`config.mk`:
```
export PLATFORM = asap7
export DESIGN_NAME = fir_mac_sequencer
export DESIGN_NICKNAME = d
export VERILOG_FILES = /design/src/rtl/fir_mac_sequencer.sv
export SDC_FILE = /design/constraint.sdc
export NUM_CORES = 1
export LEC_CHECK = 0
export BUFFER_PORTS_ARGS = -buffer_cell BUFx2_ASAP7_75t_R
export CORE_ASPECT_RATIO = 1.1
export CORE_MARGIN = 0.5
export CORE_UTILIZATION = 45
export CORNER = TC
export CTS_CLUSTER_DIAMETER = 25
export CTS_CLUSTER_SIZE = 8
export DETAILED_ROUTE_END_ITERATION = 7
export MAX_ROUTING_LAYER = M5
export PLACE_DENSITY_LB_ADDON = 0.15
export SLEW_MARGIN = 0
export SYNTH_ARGS = -nofsm -noshare
export SYNTH_HDL_FRONTEND = slang
export SYNTH_SLANG_ARGS = --single-unit
```
`constraint.sdc`:
```
# times in ps, capacitances in fF
create_clock -name Clk -period 495 [get_ports Clk]
set_clock_uncertainty 10 [all_clocks]
set_input_delay 99 -clock Clk [delete_from_list [all_inputs] [get_ports Clk]]
set_output_delay 99 -clock Clk [all_outputs]
set_load 1 [all_outputs]
```
`src/rtl/fir_mac_sequencer.sv`:
```
// Sequential FIR filter that time-shares one external 12x12 multiplier across NTAPS taps.
// Define FIR_OUT_SAT_EN to saturate Dout to the signed 24-bit range. Without it, Dout wraps.
module fir_mac_sequencer #(
    parameter int NTAPS = 8,
    parameter int AW    = $clog2(NTAPS)
) (
    input  logic                Clk,
    input  logic                Rst_n,
    input  logic signed [11:0]  Din,
    input  logic                Din_Valid,
    output logic                Din_Ready,
    input  logic                Coeff_We,
    input  logic [AW-1:0]       Coeff_Addr,
    input  logic signed [11:0]  Coeff_Wdata,
    output logic                Busy,
    output logic signed [11:0]  Mult_Din,
    output logic signed [11:0]  Mult_Coeff,
    input  logic signed [23:0]  Mult_Product,
    output logic signed [23:0]  Dout,
    output logic                Dout_Valid,
    input  logic                Dout_Ready
);

    localparam int ACCW = 24 + AW;
    localparam logic [AW-1:0] LAST_TAP = AW'(NTAPS - 1);

    typedef enum logic [1:0] {
        IDLE,
        MAC,
        OUT
    } state_t;

    state_t state;
    state_t state_next;

    logic [AW-1:0]          tap_k;
    logic signed [ACCW-1:0] acc;
    logic signed [ACCW-1:0] acc_sum;
    logic signed [11:0]     x_line [NTAPS];
    logic signed [11:0]     coeff  [NTAPS];
    logic                   din_hs;
    logic                   last_tap;
    logic signed [23:0]     dout_load;

    assign din_hs   = (state == IDLE) && Din_Valid;
    assign last_tap = (tap_k == LAST_TAP);
    assign acc_sum  = acc + ACCW'(Mult_Product);

`ifdef FIR_OUT_SAT_EN
    localparam logic signed [ACCW-1:0] SAT_HI = ACCW'(8388607);
    localparam logic signed [ACCW-1:0] SAT_LO = ACCW'(-8388608);

    always_comb begin
        dout_load = acc_sum[23:0];
        if (acc_sum > SAT_HI)
            dout_load = 24'sh7FFFFF;
        else if (acc_sum < SAT_LO)
            dout_load = -24'sh800000;
    end
`else
    always_comb begin
        dout_load = acc_sum[23:0];
    end
`endif

    always_ff @(posedge Clk or negedge Rst_n) begin
        if (!Rst_n)
            state <= IDLE;
        else
            state <= state_next;
    end

    // Multiplier operands are only live during MAC so the shared multiplier sees zeros otherwise
    always_comb begin
        state_next = state;
        Din_Ready  = 1'b0;
        Busy       = 1'b0;
        Mult_Din   = '0;
        Mult_Coeff = '0;
        case (state)
            IDLE: begin
                Din_Ready = 1'b1;
                if (Din_Valid)
                    state_next = MAC;
            end
            MAC: begin
                Busy       = 1'b1;
                Mult_Din   = x_line[tap_k];
                Mult_Coeff = coeff[tap_k];
                if (last_tap)
                    state_next = OUT;
            end
            OUT: begin
                Busy = 1'b1;
                if (Dout_Ready)
                    state_next = IDLE;
            end
            default: state_next = IDLE;
        endcase
    end

    always_ff @(posedge Clk or negedge Rst_n) begin
        if (!Rst_n) begin
            tap_k      <= '0;
            acc        <= '0;
            Dout       <= '0;
            Dout_Valid <= 1'b0;
            for (int i = 0; i < NTAPS; i++)
                x_line[i] <= '0;
        end else begin
            case (state)
                IDLE: begin
                    if (din_hs) begin
                        x_line[0] <= Din;
                        for (int i = 1; i < NTAPS; i++)
                            x_line[i] <= x_line[i-1];
                        acc   <= '0;
                        tap_k <= '0;
                    end
                end
                MAC: begin
                    acc   <= acc_sum;
                    tap_k <= tap_k + AW'(1);
                    if (last_tap) begin
                        Dout       <= dout_load;
                        Dout_Valid <= 1'b1;
                    end
                end
                OUT: begin
                    if (Dout_Ready)
                        Dout_Valid <= 1'b0;
                end
                default: ;
            endcase
        end
    end

    // Writes are accepted only in IDLE, so the bank never changes under a running pass
    always_ff @(posedge Clk or negedge Rst_n) begin
        if (!Rst_n) begin
            for (int i = 0; i < NTAPS; i++)
                coeff[i] <= '0;
        end else if ((state == IDLE) && Coeff_We) begin
            coeff[Coeff_Addr] <= Coeff_Wdata;
        end
    end

endmodule

```
### Yosys cells after proc, flatten, opt, wreduce, memory -nomap -nowiden

Cells that the tools add are included.

* word-level logic and storage cells: 71
* bits in registers: 249
* input bits: 56
* output and inout bits: 51

* bitwise operators: 2
* mux-type cells: 24
* reductions and logical operators: 12
* equality and inequality tests: 7
* $lt $le $gt $ge: 3
* add/subtract/negate cells: 2

Operator list (count)
* 96-bit bitwise mux: 1
* 12-bit 2-to-1 mux: 7
* 12-bit binary-select mux with 3-bit select: 2
* 27-bit one-hot mux with 2 select lines: 1
* 12-bit demux with 3-bit select: 1
* 27-bit by 24-bit adder with 27-bit output: 1
* 27-bit 2-to-1 mux: 1
* 4-bit >= comparator, second input constant: 2
* 2-bit != test, second input constant: 4
* 3-bit inverter with 4-bit output: 2
* 2-bit 2-to-1 mux: 3
* 2-bit one-hot mux with 3 select lines: 1
* 3-bit one-hot mux with 2 select lines: 1
* 2-bit AND reduction: 3
* 3-bit AND reduction: 2
* 4-bit by 1-bit < comparator with 1-bit output, second input constant: 1
* 1-bit 2-to-1 mux: 4
* 2-bit nonzero test: 2
* 3-bit by 1-bit adder with 3-bit output, second input constant: 1
* 3-bit equality test, second input constant: 1
* 1-bit logical AND: 3
* 3-bit 2-to-1 mux: 1
* 2-bit by 1-bit equality test with 1-bit output, second input constant: 1
* 2-bit equality test, second input constant: 1
* 3 further kinds: 3

### Logic depth before layout (Yosys ltp)

Gate-level depths: netlist (run 1).

* word-level depth: 6
* depth in mapped cells: 12
* mapped depth without buffers: 11

### Worst setup path after synthesis (run 1)

No wires, ideal clock.

* path type: in2reg
* from: input port Mult_Product[0]
* to: register acc[18]
* data arrival time: 373.9 ps
* setup slack: 84.0 ps
* stages on the path: 11
* buffers on the path: 1
* required time: 457.9 ps
* setup time: 27.1 ps
* cells stage by stage: AND2x2 > FAx1 > INVx1 > MAJx2 > AOI211x1 > OR2x2 > OA211x2 > BUFx2 > OA21x2 > XOR2x2 > OAI22x1

* longest elaborated chain between the ends: 2

RTL lines
* start, declared: line 18 `input logic signed [23:0] Mult_Product,`
* 27-bit by 24-bit adder with 27-bit output: line 47 `assign acc_sum = acc + ACCW'(Mult_Product);`
* 27-bit one-hot mux with 2 select lines: line 111 `case (state)`
* end signal, assigned: line 122 `acc <= acc_sum;`
* end, declared: line 37 `logic signed [ACCW-1:0] acc;`

Every way passes these cells.
A chain may end at the register's enable or synchronous reset.

### Worst setup path in the final report (run 1)

* from: register tap_k[1]
* to: output port Mult_Din[9]

* longest elaborated chain between the ends: 5

RTL lines
* start, declared: line 36 `logic [AW-1:0] tap_k;`
* start signal, assigned: line 123 `tap_k <= tap_k + AW'(1);`
* 3-bit inverter with 4-bit output (not written as such): line 88 `Mult_Din = x_line[tap_k];`
* 12-bit binary-select mux with 3-bit select: line 88
* 12-bit 2-to-1 mux (not written as such) (2 in series): line 88
* 12-bit 2-to-1 mux: line 80 `case (state)`
* end, declared: line 16 `output logic signed [11:0] Mult_Din,`

Every way passes these cells. The select of a mux whose other input is x is not followed.

==> impl_metrics.env, run 1 <==
export IMPL_detail_route_vias_per_cell=7.216
export IMPL_finalSetupViolCount=0
export IMPL_rows=84
export IMPL_gp_routability_congestion=0.6599
export IMPL_outcome="finished clean"
export IMPL_power_clock_fraction_pct=18.9
export IMPL_worst_pin_slew_ps=208.9
export IMPL_dieWidth_um=21.70
export IMPL_power_switching_share_pct=35.97
export IMPL_layout_drive_gt1_share_pct=29.29
export IMPL_top_level_ports=107
export IMPL_seq_area_um2=93.25
export IMPL_hold_violations=0
export IMPL_slowest_stage="DFFASRHQNx1_ASAP7_75t_R"
export IMPL_grt_most_used_layer="M2"
export IMPL_portBuffers=106
export IMPL_post_synth_main_area_contributors="DFFASRHQNx1_ASAP7_75t_R (44%), NAND2x1_ASAP7_75t_R (8.5%), OA211x2_ASAP7_75t_R (6.3%)"
export IMPL_layout_min_cycle_time_ps=485.5
export IMPL_wire_length_of_the_first_global_routing_pass_mm=7.050
export IMPL_async_flop_share_pct=100.0
export IMPL_antenna_diode_count=0
export IMPL_reg2reg_from="acc[0]$_DFFE_PN0P_"
export IMPL_area_delta_synth_final_pct=15.11
export IMPL_fillers=2486
export IMPL_hp_class="in2async"
export IMPL_detailed_place_hpwl_mm=2.956
export IMPL_postSynthRegisterBits=246
export IMPL_mean_area_per_synthesized_cell_um2=0.1375
export IMPL_crit_path_max_incr_delay_ps=61
export IMPL_detail_route_iter0_violations=271
export IMPL_switching_power_summed_over_all_nets_mw=1.437
export IMPL_post_layout_net_count=1919
export IMPL_clk_latency_ps=90
export IMPL_ys_top_cells_by_count="DFFASRHQNx1_ASAP7_75t_R (246), NAND2x1_ASAP7_75t_R (205), INVx1_ASAP7_75t_R (164)"
export IMPL_grt_m4_usage_pct=2.614
export IMPL_slew_viol_final=0
export IMPL_path_cells="INVx1, BUFx6f, OA211x2, OR3x1, OA211x2, BUFx2"
export IMPL_gr_usage_all_layers_pct=13.72
export IMPL_tritoncts_clock_tree="built"
export IMPL_vdd_ir_drop_worst_mv=4.590
export IMPL_max_cap_violations=0
export IMPL_cts_clk_slew_worst_paths_ps=10
export IMPL_final_setup_tns_ps=0
export IMPL_core_area_um2=467.8
export IMPL_grt_use_m3_pct=21.64
export IMPL_grt_overflow_total=0
export IMPL_detail_route_antenna_nets=0
export IMPL_synth_top_cell_by_area="DFFASRHQNx1_ASAP7_75t_R"
export IMPL_drt_drc_violations_left=0
export IMPL_vias=14663
export IMPL_ys_warn_count=1
export IMPL_synthMostInstantiatedCell="DFFASRHQNx1_ASAP7_75t_R"
export IMPL_post_detailed_routing_wire_length_mm=4.537
export IMPL_cellPowerDensity_nw_per_um2=16370
export IMPL_cts_made_buffers=36
export IMPL_floorplan_initialDensity_pct=45.32
export IMPL_pwr_share_comb_pct=49.5
export IMPL_ctsRootBufferMaster="BUFx8_ASAP7_75t_R"
export IMPL_multiInputGateArea_um2=104.4
export IMPL_syn_instance_count=1542
export IMPL_routedWlPerCell_um=2.233
export IMPL_synth_top_cell_area_share_pct=43.98
export IMPL_dominantRegCellSynth="DFFASRHQNx1_ASAP7_75t_R"
export IMPL_drt_pass1_iterations=4
export IMPL_worstSetupStartpointType="flop"
export IMPL_cell_type_with_the_highest_occurrence_count_on_the_critical_path="OA211x2_ASAP7_75t_R"
export IMPL_worst_setup_path_type="reg2out"
export IMPL_synth_sequential_area_ratio_pct=43.98
export IMPL_critical_path_max_fanout=30
export IMPL_netlist_area_um2=212.0
export IMPL_critPathRequiredTime_ps=386
export IMPL_grt_pass1_vias=13367
export IMPL_clock_tree_htree_level_count=2
export IMPL_placed_cells=1990
export IMPL_die_h_um=23.77
export IMPL_clkSinkCount=246
export IMPL_internal_power_mw=2.558
export IMPL_worst_slew_margin_rel_pct=34.73
export IMPL_largest_net_degree_at_the_start_of_global_routing=88
export IMPL_finalCritPeriodShare_pct=98.08
export IMPL_seq_power_share_pct=31.6
export IMPL_r2r_end="acc[18]$_DFFE_PN0P_"
export IMPL_setup_reg_to_reg_worst_slack_ps=91
export IMPL_timing_fmax_ghz=2.060
export IMPL_cts_path_max_buffers=3
export IMPL_timing_reg2reg_worst_path_depth=11
export IMPL_cp_end_kind="output pin"
export IMPL_floorplan_die_area_um2=515.6
export IMPL_groute_layer_m2_usage_pct=24.98
export IMPL_final_instance_count_excl_fill=2032
export IMPL_leakagePower_nw=167.8
export IMPL_crit_arrival_ps=376
export IMPL_synth_lib_cells_used_distinct=41
export IMPL_cts_hold_fix_bufs=0
## registers in the layout, summed over array words and instances, names as in the netlist
name,flops
state,2
tap_k,3
coeff,96
x_line,96
acc,24
Dout_Valid,1
Dout,24
## what timing repair did
action	in CTS	in global routing
cloned	0	1
resized for setup	2	7
setup buffers	0	1
setup endpoints to repair	11	13
pin swaps	0	1
## critical path, delay by kind of cell, from the launching register on
family / cells / cell delay, ps
buffers and inverters: 3 / 95
AO/OA/AOI/OAI: 2 / 88
flip-flops: 1 / 61
AND/OR/NAND/NOR: 1 / 33
## cells in the final DEF, fill, tap and decap left out, types with 8 or more instances in the layout
master                   count
XNOR2x2_ASAP7_75t_R         37
OA21x2_ASAP7_75t_R         122
INVx1_ASAP7_75t_R          164
BUFx6f_ASAP7_75t_R          12
BUFx3_ASAP7_75t_R           11
AND3x1_ASAP7_75t_R          43
AO21x1_ASAP7_75t_R         151
OR3x1_ASAP7_75t_R           55
AND2x2_ASAP7_75t_R          59
OR2x2_ASAP7_75t_R           13
TIEHIx1_ASAP7_75t_R        246
DFFASRHQNx1_ASAP7_75t_R    246
OA211x2_ASAP7_75t_R        114
OAI21x1_ASAP7_75t_R         18
NAND2x1_ASAP7_75t_R        205
XOR2x2_ASAP7_75t_R           9
BUFx16f_ASAP7_75t_R         34
AOI21x1_ASAP7_75t_R         22
NOR2x1_ASAP7_75t_R         113
AO22x1_ASAP7_75t_R           8
OAI22x1_ASAP7_75t_R         11
BUFx2_ASAP7_75t_R          105
## metrics by stage
step	util, %	cell area (um2)	hold slack (ps)	setup WS, ps	total power [mW]
floorplan	-	222.8	45.13	83.97	2.922
global placement	49.48	231.5	53.36	60.04	3.219
detailed placement	49.48	231.5	53.87	57.39	3.231
CTS	52.06	243.5	10.33	0.08449	3.995
global route	52.17	244.1	8.620	-0.01640	4.144
finish	52.17	244.1	1.871	9.520	3.995
## layout make-up
class | instances | area share [%]
flip-flops and latches | 246 | 38.21
clock buffers | 39 | 4.767
tie cells | 246 | 4.408
clock inverters | 1 | 0.1553
inverters | 167 | 3.023
multi-input cells | 1032 | 42.77
well taps | 168 | 2.007
repair buffers | 133 | 4.665
## how the worst max path moves through the flow
stage / start / endpoint / slack [ps]
6_report: tap_k[1]$_DFFE_PN0P_ / Mult_Din[9] / 10
5_1_grt: tap_k[1]$_DFFE_PN0P_ / Mult_Din[8] / -0.02
4_1_cts: tap_k[0]$_DFFE_PN0P_ / Mult_Din[11] / 0.08
3_5_place_dp: Mult_Product[0] / acc[18]$_DFFE_PN0P_ / 57
3_3_place_gp: Mult_Product[0] / acc[18]$_DFFE_PN0P_ / 60
2_1_floorplan: Mult_Product[0] / acc[18]$_DFFE_PN0P_ / 84
## logic make-up after synthesis
group / synth area share (%)
DFF: 43.98
buffers and inverters: 6.794
adders and majority gates: 0.2819
other: 0.02063
AOI/OAI and AO/OA: 24.03
xor gates and xnor gates: 3.727
and+or+nand+nor: 21.16
## routing by layer
| layer | vias to the layer above | routed length, um |
|---|---|---|
| M1 | 5524 | - |
| M2 | 8331 | 1805 |
| M3 | 702 | 2244 |
| M4 | 106 | 377 |
| M5 | 0 | 110 |
| M6 | 0 | 0 |
| M7 | - | 0 |
## power by group through the flow
| stage | Clock [mW] | Combinational (mW) | Sequential (mW) |
|---|---|---|---|
| 6_report | 0.753 | 1.98 | 1.26 |
| 5_1_grt | 0.785 | 2.08 | 1.28 |
| 4_1_cts | 0.763 | 1.97 | 1.26 |
| 3_5_place_dp | 0 | 1.96 | 1.27 |
| 3_3_place_gp | 0 | 1.95 | 1.27 |
| 2_1_floorplan | 0 | 1.68 | 1.24 |
No activity file was read; power rests on OpenSTA's default activity.
==> run 2, diff against run 1 <==
Clock period 495 ps to 570 ps, I/O delays scaled along.
==> impl_metrics.env, run 2 (synthesis results as in run 1) <==
export IMPL_finalSetupViolCount=0
export IMPL_worst_setup_path_type="reg2out"
export IMPL_detailed_place_hpwl_mm=2.984
export IMPL_critPathRequiredTime_ps=446
export IMPL_timing_fmax_ghz=1.882
export IMPL_clock_tree_htree_level_count=2
export IMPL_post_detailed_routing_wire_length_mm=4.563
export IMPL_worstSetupStartpointType="flop"
export IMPL_cts_hold_fix_bufs=0
export IMPL_grt_overflow_total=0
export IMPL_final_setup_tns_ps=0
export IMPL_largest_net_degree_at_the_start_of_global_routing=99
export IMPL_post_layout_net_count=1906
export IMPL_layout_min_cycle_time_ps=531.5
export IMPL_dieWidth_um=21.70
export IMPL_vias=14612
export IMPL_most_common_layout_cells="DFFASRHQNx1_ASAP7_75t_R (246), TIEHIx1_ASAP7_75t_R (246), NAND2x1_ASAP7_75t_R (205), INVx1_ASAP7_75t_R (164), AO21x1_ASAP7_75t_R (151)"
export IMPL_floorplan_die_area_um2=515.6
export IMPL_detail_route_vias_per_cell=7.237
export IMPL_max_cap_violations=0
export IMPL_antenna_diode_count=0
export IMPL_cellPowerDensity_nw_per_um2=14200
export IMPL_slowest_stage="DFFASRHQNx1_ASAP7_75t_R"
export IMPL_leakagePower_nw=164.1
export IMPL_routedWlPerCell_um=2.260
export IMPL_worst_slew_margin_rel_pct=21.64
export IMPL_die_h_um=23.77
export IMPL_core_area_um2=467.8
export IMPL_top_regs="coeff (96), x_line (96)"
export IMPL_floorplan_initialDensity_pct=45.32
export IMPL_dp_worst_setup_slack_ps=116.5
export IMPL_crit_arrival_ps=407
export IMPL_crit_path_max_incr_delay_ps=75
export IMPL_finalCritPeriodShare_pct=93.24
export IMPL_setup_reg_to_reg_worst_slack_ps=143
export IMPL_cts_setup_buffers=0
export IMPL_vdd_ir_drop_worst_mv=4.440
export IMPL_area_delta_synth_final_pct=14.33
export IMPL_layout_drive_gt1_share_pct=28.80
export IMPL_portBuffers=106
export IMPL_post_cts_resize_count=0
export IMPL_gr_usage_all_layers_pct=14.00
export IMPL_hold_violations=0
export IMPL_cp_end_kind="output pin"
export IMPL_outcome="finished clean"
export IMPL_worst_path_stages=6
export IMPL_timing_reg2reg_worst_path_depth=6
export IMPL_timing_critical_path_max_delay_family="simple AND/OR/NAND/NOR gates"
export IMPL_cts_made_buffers=36
export IMPL_detail_route_iter0_violations=396
export IMPL_path_cells="BUFx6f, NAND2x1, OA211x2, OR3x1, AND3x1, BUFx2"
export IMPL_worst_pin_slew_ps=250.8
export IMPL_ctsRootBufferMaster="BUFx8_ASAP7_75t_R"
export IMPL_slew_viol_final=0
export IMPL_hp_class="in2async"
export IMPL_cts_path_max_buffers=3
export IMPL_critical_path_max_fanout=82
export IMPL_rows=84
export IMPL_fillers=2491
export IMPL_cts_clk_slew_worst_paths_ps=10
export IMPL_crit_buf_inv=2
export IMPL_clk_latency_ps=91
export IMPL_tritoncts_clock_tree="built"
export IMPL_clkSinkCount=246
export IMPL_wire_length_of_the_first_global_routing_pass_mm=7.094
export IMPL_gp_routability_congestion=0.6365
export IMPL_drt_drc_violations_left=0
export IMPL_unrepaired_setup_endpoints_after_global_routing="no"
export IMPL_grt_pass1_vias=13050
export IMPL_top_level_ports=107
export IMPL_detail_route_antenna_nets=0
export IMPL_worst_slack_ps=38.54
export IMPL_totalPowerFinal_mw=3.443
export IMPL_drt_pass1_iterations=4
## run 2: layout make-up
type	count	area (um2)	area share, %
clock buffer	37	10.99	4.535
clock inverter	3	1.137	0.4691
inverter	167	7.377	3.043
multi-input combinational	1032	104.3	43.04
sequential	246	93.25	38.47
tap	168	4.899	2.021
tie	246	10.76	4.439
timing repair buffer	120	9.667	3.987
## run 2: worst paths after layout
| kind | startpoint | end |
|---|---|---|
| worst min-delay path | Rst_n | Dout[9]$_DFFE_PN0P_ |
| worst max register to register | state[0]$_DFFE_PN0P_ | Dout[8]$_DFFE_PN0P_ |
| worst min register to register | Dout_Valid$_DFFE_PN0P_ | Dout_Valid$_DFFE_PN0P_ |
| max in group asynchronous | Rst_n | coeff[77]$_DFFE_PN0P_ |
| worst max-delay path | tap_k[0]$_DFFE_PN0P_ | Mult_Coeff[3] |
| min in group Clk | Dout_Ready | state[1]$_DFFE_PN0P_ |
## run 2: metrics by stage
step           cells  hold WS, ps  utilization (%)  cell area [um2]
2_1_floorplan   1787        45.13                -            222.8
3_3_place_gp    1979        47.09            49.22            230.3
3_5_place_dp    1979        47.30            49.22            230.3
4_1_cts         2019        24.48            51.82            242.4
5_1_grt         2019        22.44            51.82            242.4
6_report        2019        20.70            51.82            242.4
## run 2: metal layers
metal / share of wire, % / wire length [um] / vias to the layer above / GRT usage, %
M3: 48 / 2186 / 741 / 21.15
M2: 40 / 1838 / 8261 / 26.30
M4: 9.2 / 418 / 111 / 3.150
M1: - / - / 5499 / -
M7: 0 / 0 / - / -
M5: 2.6 / 119 / 0 / 2.311
M6: 0 / 0 / 0 / -
## run 2: report_power, final
part           internal, mW  total [mW]  leakage, nW  switching, mW
clock network         0.411       0.645         18.2          0.233
logic                 0.885        1.70          100          0.813
registers             0.893        1.10         45.6          0.207
total                  2.19        3.44          164           1.25
==> run 3, diff against run 2 <==
Settings changed: PLACE_DENSITY_LB_ADDON 0.15 to default.
==> impl_metrics.env, run 3 (synthesis results as in run 1) <==
export IMPL_floorplan_die_area_um2=515.6
export IMPL_max_cap_violations=0
export IMPL_critical_path_max_fanout=45
export IMPL_layout_drive_gt1_share_pct=28.91
export IMPL_detail_route_vias_per_cell=7.275
export IMPL_cts_made_buffers=36
export IMPL_post_cts_resize_count=0
export IMPL_cp_end_kind="output pin"
export IMPL_floorplan_initialDensity_pct=45.32
export IMPL_fillers=2514
export IMPL_clk_latency_ps=90
export IMPL_post_detailed_routing_wire_length_mm=4.568
export IMPL_die_h_um=23.77
export IMPL_crit_arrival_ps=412
export IMPL_detail_route_iter0_violations=301
export IMPL_cts_clk_slew_worst_paths_ps=10
export IMPL_multiInputGateArea_um2=104.3
export IMPL_final_instance_count_excl_fill=2022
export IMPL_placement_cell_area_um2=230.3
export IMPL_pwr_share_comb_pct=49.1
export IMPL_detail_route_antenna_nets=0
export IMPL_grt_pass1_vias=13388
export IMPL_switching_power_summed_over_all_nets_mw=1.247
export IMPL_timing_fmax_ghz=1.865
export IMPL_reg2reg_from="acc[0]$_DFFE_PN0P_"
export IMPL_detailed_place_hpwl_mm=2.942
export IMPL_routedWlPerCell_um=2.259
export IMPL_layout_min_cycle_time_ps=536.1
export IMPL_clkSinkCount=246
export IMPL_gp_routability_congestion=0.6374
export IMPL_cts_setup_buffers=0
export IMPL_critPathRequiredTime_ps=446
export IMPL_drt_drc_violations_left=0
export IMPL_top_level_ports=107
export IMPL_r2r_end="acc[18]$_DFFE_PN0P_"
export IMPL_worst_pin_slew_ps=242.0
export IMPL_vias=14710
export IMPL_dieWidth_um=21.70
export IMPL_layout_core_utilization_pct=51.80
export IMPL_post_layout_net_count=1909
export IMPL_vdd_ir_drop_worst_mv=3.832
export IMPL_leakagePower_nw=164.6
export IMPL_worst_slew_margin_rel_pct=24.36
export IMPL_area_delta_synth_final_pct=14.29
export IMPL_drt_pass1_iterations=3
export IMPL_seq_area_um2=93.25
export IMPL_critical_path_endpoint="Mult_Din[9]"
export IMPL_crit_path_max_incr_delay_ps=90
export IMPL_final_setup_tns_ps=0
export IMPL_hp_class="in2async"
export IMPL_cts_path_max_buffers=3
export IMPL_cellPowerDensity_nw_per_um2=14250
export IMPL_timing_reg2reg_worst_path_depth=11
export IMPL_cts_hold_fix_bufs=0
export IMPL_finalCritPeriodShare_pct=94.06
export IMPL_tritoncts_clock_tree="built"
export IMPL_portBuffers=106
export IMPL_worstSetupStartpointType="flop"
export IMPL_startpoint="state[0]$_DFFE_PN0P_"
export IMPL_clock_tree_htree_level_count=2
export IMPL_slowest_stage="AND2x2_ASAP7_75t_R"
export IMPL_hold_violations=0
export IMPL_most_common_layout_cells="DFFASRHQNx1_ASAP7_75t_R (246), TIEHIx1_ASAP7_75t_R (246), NAND2x1_ASAP7_75t_R (205), INVx1_ASAP7_75t_R (164), AO21x1_ASAP7_75t_R (151)"
export IMPL_power_switching_share_pct=36.11
export IMPL_final_area_um2=242.3
export IMPL_top_regs="coeff (96), x_line (96)"
export IMPL_path_cells="INVx1, AND2x2, OA211x2, BUFx2"
export IMPL_antenna_diode_count=0
export IMPL_gr_usage_all_layers_pct=13.90
export IMPL_internal_power_mw=2.206
export IMPL_largest_net_degree_at_the_start_of_global_routing=129
export IMPL_core_area_um2=467.8
export IMPL_ctsRootBufferMaster="BUFx8_ASAP7_75t_R"
export IMPL_unrepaired_setup_endpoints_after_global_routing="no"
export IMPL_outcome="finished clean"
export IMPL_worst_setup_path_type="reg2out"
export IMPL_power_clock_fraction_pct=19.0
export IMPL_setup_reg_to_reg_worst_slack_ps=160
export IMPL_rows=84
export IMPL_finalSetupViolCount=0
export IMPL_slew_viol_final=0
export IMPL_wire_length_of_the_first_global_routing_pass_mm=7.171
export IMPL_seq_power_share_pct=31.9
export IMPL_grt_overflow_total=0
export IMPL_placed_cells=1982
==> run 3: cell count changes in the layout (fill, tap and decap cells not counted) <==
cell / delta
BUFx6f_ASAP7_75t_R: +2
BUFx10_ASAP7_75t_R: -3
BUFx16f_ASAP7_75t_R: +2
CKINVDCx11_ASAP7_75t_R: -2
BUFx3_ASAP7_75t_R: +4
==> run 3: worst min-delay path by stage <==
| stage | start | endpoint | slack, ps | depth (start not counted) |
|---|---|---|---|---|
| finish | Rst_n | Dout[12]$_DFFE_PN0P_ | 24 | 1 |
| detailed placement | Dout_Valid$_DFFE_PN0P_ | Dout_Valid$_DFFE_PN0P_ | 48 | 1 |
| global route | Dout_Ready | state[1]$_DFFE_PN0P_ | 25 | 2 |
| global placement | Dout_Valid$_DFFE_PN0P_ | Dout_Valid$_DFFE_PN0P_ | 47 | 1 |
| CTS | Rst_n | Dout[12]$_DFFE_PN0P_ | 24 | 1 |
| floorplan | Dout_Valid$_DFFE_PN0P_ | Dout_Valid$_DFFE_PN0P_ | 45 | 1 |
==> run 3: per-stage QoR <==
stage          setup WS (ps)  hold slack [ps]  power [mW]
2_1_floorplan          144.0            45.13       2.538
3_3_place_gp           119.2            47.15       2.791
3_5_place_dp           116.6            47.51       2.801
4_1_cts                35.41            24.38       3.465
5_1_grt                16.63            24.74       3.586
6_report               33.88            23.56       3.454
==> run 3: final cells by class <==
class,instances,share of cell area (%)
well taps,168,2.022
flip-flops and latches,246,38.48
repair buffers,123,4.001
inverters,167,3.044
tie cells,246,4.440
multi-input cells,1032,43.05
clock buffers,39,4.801
clock inverters,1,0.1564
==> run 3: layer usage <==
layer,vias up,wire (um),track usage [%]
M1,5506,-,-
M2,8416,1854,26.02
M3,676,2261,21.68
M4,112,353,2.733
M5,0,99,1.890
M6,0,0,-
M7,-,0,-
==> run 3: power groups by stage <==
stage	registers (mW)	clock network, mW	logic [mW]
final	1.10	0.656	1.70
after global routing	1.12	0.683	1.79
after CTS	1.10	0.663	1.70
after detailed placement	1.11	0	1.69
after global placement	1.11	0	1.68
after floorplan	1.08	0	1.46
==> run 3: worst max-delay path, delay by kind of cell (launching register included) <==
family	cells	cell delay, ps
buffers and inverters	2	63
AND/OR/NAND/NOR	1	90
flip-flops	1	73
AO/OA/AOI/OAI	1	82
